===== src/rtl/fp_regfile_sb.sv =====
// Multi-port FP register file with per-register busy scoreboard for RAW/WAW hazard detection.
// Writes land 1 cycle after the edge; reads, busy and stall outputs are combinational (0 cycles).
// No backpressure on writeback; a WAW issue is refused via issue_stall_o and must be retried.
// Optional macro FP_RF_BYPASS_EN forwards same-cycle writeback data/busy onto matching read ports.
module fp_regfile_sb #(
  parameter int XLEN   = 32,
  parameter int DEPTH  = 32,
  parameter int NUM_RD = 3,
  parameter int NUM_WR = 2,
  parameter int IDX_W  = $clog2(DEPTH),
  parameter int CNT_W  = $clog2(DEPTH + 1)
) (
  input  logic                     clk_i,
  input  logic                     rst_i,
  input  logic [NUM_WR-1:0]        wb_en_i,
  input  logic [NUM_WR*IDX_W-1:0]  wb_index_i,
  input  logic [NUM_WR*XLEN-1:0]   wb_data_i,
  input  logic [NUM_RD*IDX_W-1:0]  rs_index_i,
  output logic [NUM_RD*XLEN-1:0]   rs_data_o,
  output logic [NUM_RD-1:0]        rs_busy_o,
  input  logic                     issue_en_i,
  input  logic [IDX_W-1:0]         issue_rd_i,
  output logic                     issue_stall_o,
  input  logic                     flush_i,
  output logic [CNT_W-1:0]         busy_cnt_o
);

  logic [XLEN-1:0]  mem [DEPTH];
  logic [DEPTH-1:0] busy_q;
  logic [DEPTH-1:0] busy_nxt;
  logic [CNT_W-1:0] cnt_nxt;
  logic [CNT_W-1:0] cnt_q;

  // WAW refusal looks at the busy state as it stands this cycle, before any clear or flush.
  assign issue_stall_o = issue_en_i & busy_q[issue_rd_i];
  assign busy_cnt_o    = cnt_q;

  // Next busy vector: wb clears, then issue set overrides, then flush overrides everything.
  always_comb begin
    busy_nxt = busy_q;
    for (int p = 0; p < NUM_WR; p++) begin
      if (wb_en_i[p]) busy_nxt[wb_index_i[p*IDX_W +: IDX_W]] = 1'b0;
    end
    if (issue_en_i && !busy_q[issue_rd_i]) busy_nxt[issue_rd_i] = 1'b1;
    if (flush_i) busy_nxt = '0;
    cnt_nxt = '0;
    for (int i = 0; i < DEPTH; i++) begin
      cnt_nxt = cnt_nxt + CNT_W'(busy_nxt[i]);
    end
  end

  // Scoreboard state and its population count advance together.
  always_ff @(posedge clk_i) begin
    if (rst_i) begin
      busy_q <= '0;
      cnt_q  <= '0;
    end else begin
      busy_q <= busy_nxt;
      cnt_q  <= cnt_nxt;
    end
  end

  // Register array; ports are visited in ascending order so the highest-numbered port wins a conflict.
  always_ff @(posedge clk_i) begin
    if (rst_i) begin
      for (int i = 0; i < DEPTH; i++) mem[i] <= '0;
    end else begin
      for (int p = 0; p < NUM_WR; p++) begin
        if (wb_en_i[p]) mem[wb_index_i[p*IDX_W +: IDX_W]] <= wb_data_i[p*XLEN +: XLEN];
      end
    end
  end

  // Read ports: stored data and busy bit, optionally overridden by a same-cycle writeback.
  always_comb begin
    rs_data_o = '0;
    rs_busy_o = '0;
    for (int r = 0; r < NUM_RD; r++) begin
      rs_data_o[r*XLEN +: XLEN] = mem[rs_index_i[r*IDX_W +: IDX_W]];
      rs_busy_o[r]              = busy_q[rs_index_i[r*IDX_W +: IDX_W]];
`ifdef FP_RF_BYPASS_EN
      for (int p = 0; p < NUM_WR; p++) begin
        if (wb_en_i[p] && (wb_index_i[p*IDX_W +: IDX_W] == rs_index_i[r*IDX_W +: IDX_W])) begin
          rs_data_o[r*XLEN +: XLEN] = wb_data_i[p*XLEN +: XLEN];
          rs_busy_o[r]              = 1'b0;
        end
      end
`endif
    end
  end

endmodule


===== config.mk =====
export PLATFORM = ihp-sg13g2
export DESIGN_NAME = fp_regfile_sb
export DESIGN_NICKNAME = d
export VERILOG_FILES = /design/src/rtl/fp_regfile_sb.sv
export SDC_FILE = /design/constraint.sdc
export NUM_CORES = 2
export LEC_CHECK = 0
export BUFFER_PORTS_ARGS = -buffer_cell sg13g2_buf_1
export CORE_ASPECT_RATIO = 1.5
export CORE_UTILIZATION = 58
export DETAILED_ROUTE_END_ITERATION = 7
export PLACE_DENSITY = 0.77
export REMOVE_ABC_BUFFERS = 1
export SLEW_MARGIN = 30
export SYNTH_ARGS = -nofsm -noshare
export SYNTH_HDL_FRONTEND = slang
export SYNTH_SLANG_ARGS = --single-unit

===== constraint.sdc =====
create_clock -name clk_i -period 3.23 [get_ports clk_i]
set_input_delay 0.4845 -clock clk_i [delete_from_list [all_inputs] [get_ports clk_i]]
set_output_delay 0.4845 -clock clk_i [all_outputs]
set_load 0.01 [all_outputs]

===== ihp-sg13g2_excerpts/config.mk =====
# From ihp-sg13g2/config.mk (excerpt)
# The design's config.mk overrides what is set with ?=.
export DONT_USE_CELLS += \
sg13g2_lgcp_1 \
sg13g2_sighold \
sg13g2_slgcp_1 \
sg13g2_dfrbp_2
export CORE_MARGIN ?= 17.5
export PLACE_DENSITY ?= 0.65
export MIN_ROUTING_LAYER    ?= Metal2
export MAX_ROUTING_LAYER    ?= Metal5

===== ihp-sg13g2_excerpts/tech.lef =====
# From ihp-sg13g2/lef/sg13g2_tech.lef (excerpt)
LAYER Metal1
  TYPE ROUTING ;
  DIRECTION HORIZONTAL ;
  PITCH 0.42 ;
  WIDTH 0.16 ;
END Metal1
LAYER Metal2
  TYPE ROUTING ;
  DIRECTION VERTICAL ;
  PITCH 0.48 ;
  WIDTH 0.20 ;
END Metal2
LAYER Metal3
  TYPE ROUTING ;
  DIRECTION HORIZONTAL ;
  PITCH 0.42 ;
  WIDTH 0.20 ;
END Metal3
LAYER Metal4
  TYPE ROUTING ;
  DIRECTION VERTICAL ;
  PITCH 0.48 ;
  WIDTH 0.20 ;
END Metal4
LAYER Metal5
  TYPE ROUTING ;
  DIRECTION HORIZONTAL ;
  PITCH 0.42 ;
  WIDTH 0.20 ;
END Metal5
# From ihp-sg13g2/lef/sg13g2_stdcell.lef (excerpt)
SITE CoreSite
  CLASS CORE ;
  SIZE 0.48 BY 3.78 ;
END CoreSite

===== ihp-sg13g2_excerpts/setRC.tcl =====
# From ihp-sg13g2/setRC.tcl (excerpt)
# kohm/um and pF/um, for estimates until the routed wires are extracted.
set_layer_rc -layer Metal2 -resistance 2.53519E-03 -capacitance 1.69121E-04
set_layer_rc -layer Metal3 -resistance 1.54329E-03 -capacitance 1.82832E-04
set_layer_rc -layer Metal4 -resistance 6.31424E-04 -capacitance 1.66454E-04
set_layer_rc -layer Metal5 -resistance 6.84051E-04 -capacitance 8.57431E-05
set_wire_rc -signal -resistance 2.07259E-03 -capacitance 1.73072E-04
set_wire_rc -clock -resistance 2.48603E-03 -capacitance 1.44812E-04

===== ihp-sg13g2_excerpts/cells.lib =====
/* An excerpt, not the whole library; the values are those that the flow read. Cells: for some kinds
   of gate, the type with the most instances after synthesis. Some cells of the worst setup path
   after synthesis are included. Delay tables are given for some arcs of that path, cut to the rows
   and columns near its slews and loads. Where several tables fit an arc's edges, the slowest sets
   its delay; tables that set no delay on this path are left out. Everything else is left out. */
/* ihp-sg13g2/lib/sg13g2_stdcell_typ_1p20V_25C.lib */
library (sg13g2_stdcell_typ_1p20V_25C) {
  delay_model : table_lookup;
  capacitive_load_unit (1,pf);
  leakage_power_unit : "1pW";
  time_unit : "1ns";
  voltage_unit : "1V";
  input_threshold_pct_fall : 50;
  input_threshold_pct_rise : 50;
  nom_temperature : 25;
  nom_voltage : 1.2;
  output_threshold_pct_fall : 50;
  output_threshold_pct_rise : 50;
  slew_lower_threshold_pct_fall : 20;
  slew_lower_threshold_pct_rise : 20;
  slew_upper_threshold_pct_fall : 80;
  slew_upper_threshold_pct_rise : 80;
  operating_conditions (sg13g2_stdcell_typ_1p20V_25C) {
    process : 1;
    temperature : 25;
    voltage : 1.2;
  }
  lu_table_template (TIMING_DELAY_7x7ds1) {
    variable_1 : input_net_transition;
    variable_2 : total_output_net_capacitance;
  }
  cell (sg13g2_a21o_1) {
    area : 12.7008;
    pin (X) {
      direction : "output";
      function : "((A1*A2)+B1)";
      max_capacitance : 0.3;
      timing () {
        related_pin : "A2";
        timing_sense : positive_unate;
        timing_type : combinational;
        when : "!B1";
        cell_rise (TIMING_DELAY_7x7ds1) {
          index_1 ("0.0186, 0.0966");
          index_2 ("0.001, 0.0234, 0.039");
          values ( \
            "0.0846909, 0.155278, 0.199183", \
            "0.117911, 0.188922, 0.232824" \
          );
        }
      }
    }
    pin (A1) {
      direction : "input";
      capacitance : 0.00271758;
    }
    pin (A2) {
      direction : "input";
      capacitance : 0.00280734;
    }
    pin (B1) {
      direction : "input";
      capacitance : 0.00263163;
    }
  }
  cell (sg13g2_and2_1) {
    area : 9.072;
    pin (X) {
      direction : "output";
      function : "(A*B)";
      max_capacitance : 0.3;
      timing () {
        related_pin : "A";
        timing_sense : positive_unate;
        timing_type : combinational;
        cell_rise (TIMING_DELAY_7x7ds1) {
          index_1 ("0.0186, 0.0966");
          index_2 ("0.001, 0.0234");
          values ( \
            "0.0662975, 0.135082", \
            "0.0984872, 0.168245" \
          );
        }
      }
    }
    pin (A) {
      direction : "input";
      capacitance : 0.00254256;
    }
    pin (B) {
      direction : "input";
      capacitance : 0.00253612;
    }
  }
  cell (sg13g2_buf_1) {
    area : 7.2576;
    cell_leakage_power : 110.317;
    pin (X) {
      direction : "output";
      function : "A";
      max_capacitance : 0.3;
    }
    pin (A) {
      direction : "input";
      capacitance : 0.00226339;
    }
  }
  cell (sg13g2_buf_8) {
    area : 23.5872;
    pin (X) {
      direction : "output";
      function : "A";
      max_capacitance : 2.4;
      timing () {
        related_pin : "A";
        timing_sense : positive_unate;
        timing_type : combinational;
        cell_rise (TIMING_DELAY_7x7ds1) {
          index_1 ("0.0186, 0.0966, 0.174, 0.3294");
          index_2 ("0.001, 0.1872");
          values ( \
            "0.0558704, 0.128711", \
            "0.0936785, 0.167695", \
            "0.118276, 0.194256", \
            "0.153844, 0.234287" \
          );
        }
      }
    }
    pin (A) {
      direction : "input";
      capacitance : 0.00856578;
    }
  }
  cell (sg13g2_mux2_1) {
    area : 18.144;
    cell_leakage_power : 246.339;
    pin (X) {
      direction : "output";
      function : "(!S*A0)+(S*A1)";
      max_capacitance : 0.3;
    }
    pin (A0) {
      direction : "input";
      capacitance : 0.00278055;
    }
    pin (A1) {
      direction : "input";
      capacitance : 0.00288461;
    }
    pin (S) {
      direction : "input";
      capacitance : 0.00505031;
    }
  }
  cell (sg13g2_nor2_1) {
    area : 7.2576;
    cell_leakage_power : 82.9235;
    pin (Y) {
      direction : "output";
      function : "!(A+B)";
      max_capacitance : 0.3;
    }
    pin (A) {
      direction : "input";
      capacitance : 0.00304068;
    }
    pin (B) {
      direction : "input";
      capacitance : 0.00291906;
    }
  }
  cell (sg13g2_nor4_2) {
    area : 21.7728;
    pin (Y) {
      direction : "output";
      function : "!(A+B+C+D)";
      max_capacitance : 0.6;
      timing () {
        related_pin : "A";
        timing_sense : negative_unate;
        timing_type : combinational;
        cell_rise (TIMING_DELAY_7x7ds1) {
          index_1 ("0.0186, 0.0966, 0.174");
          index_2 ("0.001, 0.0468, 0.078");
          values ( \
            "0.111204, 0.386114, 0.570494", \
            "0.13666, 0.41212, 0.597162", \
            "0.153314, 0.431654, 0.616906" \
          );
        }
      }
    }
    pin (A) {
      direction : "input";
      capacitance : 0.00575888;
    }
    pin (B) {
      direction : "input";
      capacitance : 0.00571716;
    }
    pin (C) {
      direction : "input";
      capacitance : 0.00567206;
    }
    pin (D) {
      direction : "input";
      capacitance : 0.00553397;
    }
  }
}

======== Cells and area after synthesis, for the excerpt's cell types ========
cells by type
  cell                           number  total area (um^2)
  nor2_1                         2147    15582.1
  buf_1                          2089    15161.1
  mux2_1                         1132    20539.0
  and2_1                         22      199.6
  a21o_1                         20      254.0
  buf_8                          15      353.8
  nor4_2                         6       130.6
  types not in the excerpt (34)  3677    105039.0
  total                          9108    157259.3

======== Slew, load and delay along the worst setup path after synthesis ========
OpenSTA, ideal clock, no wires.
start of the path
  path type ............................... input to register
  arrival at the input port ............... 0.4845 ns
arcs
  cell      pins   edges       input slew (ns)  fanout  load (pF)  cell delay (ns)
  buf_16    A->X   rise->rise  0.0000           4       0.0468     0.0560
  buf_16    A->X   rise->rise  0.0248           10      0.0628     0.0712
  mux4_1    S0->X  rise->fall  0.0297           3       0.0142     0.2483
  a221oi_1  A2->Y  fall->rise  0.0728           1       0.0087     0.2087
  buf_8     A->X   rise->rise  0.1774           5       0.0284     0.1302
  and2_1    A->X   rise->rise  0.0349           1       0.0087     0.0968
  buf_8     A->X   rise->rise  0.0524           6       0.0180     0.0789
  and2_1    A->X   rise->rise  0.0241           1       0.0027     0.0737
  buf_2     A->X   rise->rise  0.0263           4       0.0151     0.0814
  a21oi_2   A1->Y  rise->fall  0.0427           4       0.0139     0.0734
  xor2_1    B->X   fall->rise  0.0641           2       0.0103     0.1224
  xnor2_1   B->Y   rise->rise  0.1178           4       0.0151     0.1715
  xnor2_1   A->Y   rise->rise  0.1631           1       0.0087     0.1468
  buf_8     A->X   rise->rise  0.1174           5       0.0204     0.1081
  a21o_1    A2->X  rise->rise  0.0283           2       0.0056     0.1034
  a21o_1    A1->X  rise->rise  0.0408           1       0.0027     0.0962
  buf_2     A->X   rise->rise  0.0289           4       0.0147     0.0821
  and3_2    C->X   rise->rise  0.0420           1       0.0039     0.1396
  buf_4     A->X   rise->rise  0.0362           5       0.0154     0.0920
  nor4_1    A->Y   rise->fall  0.0335           1       0.0058     0.0484
  nor4_2    A->Y   fall->rise  0.0583           4       0.0148     0.2070
  a21oi_1   A2->Y  rise->fall  0.1879           1       0.0030     0.1044
  a221oi_1  A1->Y  fall->rise  0.0665           1       0.0026     0.1382
  and4_1    D->X   rise->rise  0.1034           1       0.0014     0.1710
at the end point
  arrival time ............................ 3.3342 ns
  data required time ...................... 3.1099 ns
  slack ................................... -0.2243 ns

==> run_results.csv <==
group,metric,value,unit
worst_hold_path,min_path_type,"input pin to flop",
pwr,ir_drop,7.10,mV
sta,finalHoldViolations,0,
placed_design,globalplace.congestion,0.618,
placed_design,dp_cells,9924,
die,die_area,310000,um2
final_layout,final_cell_mix,"nor2_1, buf_1, mux2_1",
logic_synthesis,synth_area_leaders,"dfrbpq_1, mux4_1, mux2_1",
logic_synthesis,ys_seq_area_frac,0.331,
route,top_layer,"Metal5",
logic_synthesis,yosysTopAreaCell,"dfrbpq_1",
placed_design,hpwlAfterDp,386000,um
worst_hold_path,hold_start,"wb_data_i[54]",
clocking,htree_levels,5,
pwr,swShare,0.187,
worst_hold_path,hold_end,"mem[20][22]",
logic_synthesis,synth_cell_types,41,
grt,grt_pass1_wl,693000,um
critical_path,critPathSlowestCell,"nor4_2",
route,viasPerCell,7.92,
sta,clock_skew,0.00585,ns
route,wl,509000,um
logic_synthesis,ys_warn_count,1,
route,vias,80500,
final_layout,finalCoreUtilization,0.641,
clocking,cts-hold-fix-buffers,0,
sta,rsz0062_at_grt,"yes",
pwr,netSwitchingPower,6.57,mW
route,drc,0,
critical_path,reg2reg_slack,-0.14,ns
route,route.detailed.wl_per_inst,50.1,um
outcome,failed_checks,"fanout limit, setup timing",
final_layout,layout-drive-gt1-share,0.0526,
clocking,clock_latency,0.43,ns
worst_hold_path,min_path_cells,3,
logic_synthesis,synth_ff_type,"dfrbpq_1",
sta,fin_ws,-0.208,ns
job,drv_cap,0,
pwr,internal-power,28.6,mW
placed_design,post-place-ws,-0.660,ns
die,die_w,460,um
pwr,clock_power_share,0.369,
route,dr_wl_metal4,92000,um
die,num_rows,168,
final_layout,layout.cells.non_filler,10200,
pwr,power.density,203,nW/um2
critical_path,timing.rr.start,"busy_q[13]",
grt,grt_pass1_vias,72500,
critical_path,cp_max_fo,4,
die,start_util,0.583,
route,ant_nets,0,
die,coreArea,270000,um2
critical_path,cp.required,3.54,ns
critical_path,setup.worst_path.end_class,"flop",
grt,antenna_found_initial,6,
outcome,outcome,"complete, but fails checks",
die,die_h,673,um
final_layout,fin_nets,10200,
clocking,cts.clk_slew.worst_paths,0.03,ns
critical_path,r2r_end,"busy_cnt_o[4]",
clocking,clockBufferDepth,4,
sta,setup_violations,5,
logic_synthesis,synth_top_area_share,0.331,
grt,grt_overflow,0,
final_layout,num-fill-cells,12500,
final_layout,areaGrowthSynthToFinish,9.91,%
critical_path,rr_worst_depth,23,
logic_synthesis,synth_seq_cells,1062,
clocking,cts_root_buf,"buf_16",
sta,fmax,291,MHz
critical_path,critPathLaunchType,"input pin",
route,metal3_length,205000,um
grt,grt_max_degree,17,
pwr,leakage,7150,nW
sta,relSlewSlack,0.612,
pwr,seqPwrFrac,0.521,
sta,tightestPinTransition,0.974,ns
die,n_tap_cell,0,
route,metal2Wirelength,205000,um
sta,drv_slew,0,
sta,period_needed,3.44,ns
placed_design,io_buffers,205,
sta,setup_tns,-0.817,ns
final_layout,final_common_cell,"nor2_1",
clocking,cts_tree,"built",
critical_path,arrival,3.75,ns
sta,drv_fanout,1,
pwr,power.share.combinational,0.110,
clocking,cts_buffers,182,
logic_synthesis,syn_area,157000,um2
die,ios,206,
logic_synthesis,syn_avg_cell_area,17.3,um2
grt,grt.total_usage,0.204,
critical_path,crit_type,"input pin to flop",
route,drt_iter0_drc,9949,
route,dr.pass1.iters,5,
critical_path,slowest_delay,0.22,ns
sta,fin_crit_sh,1.06,
clocking,cts_sinks,1062,
logic_synthesis,synthCells,9108,
how the worst max path moves through the flow:
stage                  startpoint            end  slack (ns)  cells after the start
floorplan           wb_index_i[2]  busy_cnt_o[4]       -2.15                     17
global placement    issue_rd_i[1]  busy_cnt_o[5]       -0.54                     22
detailed placement  issue_rd_i[1]  busy_cnt_o[4]       -0.66                     21
CTS                     busy_q[5]  busy_cnt_o[4]      -0.007                     16
global route           busy_q[31]  busy_cnt_o[3]       -0.28                     24
finish              wb_index_i[0]  busy_cnt_o[4]       -0.21                     25
per-layer routing:
metal / global-route usage / up-vias
Metal5: 0.00548 / -
Metal4: 0.0735 / 507
Metal3: 0.298 / 7964
Metal2: 0.458 / 38000
Metal1: - / 34000
through the flow:
step                      hold WS (ns)  instance area [um2]  power (mW)
after floorplan                  0.329               148000        20.3
final                            0.292               173000        35.2
after CTS                        0.153               173000        34.8
after detailed placement         0.423               164000        22.2
after global routing             0.115               173000        35.6
after global placement           0.418               164000        22.1
power groups by stage:
stage / registers (mW) / logic, mW / clock network (mW)
floorplan: 18.4 / 1.96 / 0
global placement: 18.4 / 3.67 / 0
detailed placement: 18.4 / 3.71 / 0
CTS: 18.3 / 3.74 / 12.8
global route: 18.3 / 3.99 / 13.3
finish: 18.3 / 3.87 / 13.0
synth_stat cells, types with 15 or more instances:
cell	n
xnor2_1	30
and2_1	22
nand3_1	40
inv_1	27
buf_1	2089
dfrbpq_1	1062
a21o_1	20
nand3b_1	20
buf_8	15
nor2b_1	26
nor2_1	2147
a21oi_1	37
buf_4	24
buf_2	68
nand4_1	19
nor3_1	1058
or2_1	42
mux2_1	1132
nand2_1	68
o21ai_1	52
mux4_1	987
nand2b_1	31
cells by family (layout without fill, tap and decap cells):
logic type             count (synthesis)  in the layout  synth area share
AND/OR/NAND/NOR                     3526           3526             0.180
buffers and inverters               2226           2210             0.107
multiplexers                        2121           2121             0.370
flip-flops                          1062           1062             0.331
AO/OA/AOI/OAI                        133            133           0.00882
XOR/XNOR                              39             39           0.00360
other                                  1           1067         0.0000462
area by class of cell:
class | instances | area (um2) | area share
clock buffer | 187 | 8480 | 0.0491
timing repair buffer | 1995 | 15900 | 0.0920
inverter | 27 | 147 | 0.000850
antenna | 5 | 27.2 | 0.000157
multi-input combinational | 5819 | 88500 | 0.512
tie | 1062 | 7710 | 0.0446
clock inverter | 1 | 7.26 | 0.0000420
sequential | 1062 | 52000 | 0.301
flip-flops by register name, indices dropped and copies added (netlist names):
register,count
busy_cnt_o,6
mem,1024
busy_q,32
what timing repair did:
action                     CTS  global route
setup buffers               23            23
pin swaps                   24            30
setup endpoints to repair    4             5
resized for setup            9            21
worst max-delay path, delay by kind of cell:
kind | cells | cell delay, ns
simple gates | 8 | 1.03
compound gates | 7 | 1.01
buf+inv | 8 | 0.86
mux | 1 | 0.19
xor+xnor | 1 | 0.18
Power figures use the tool's default switching activity.
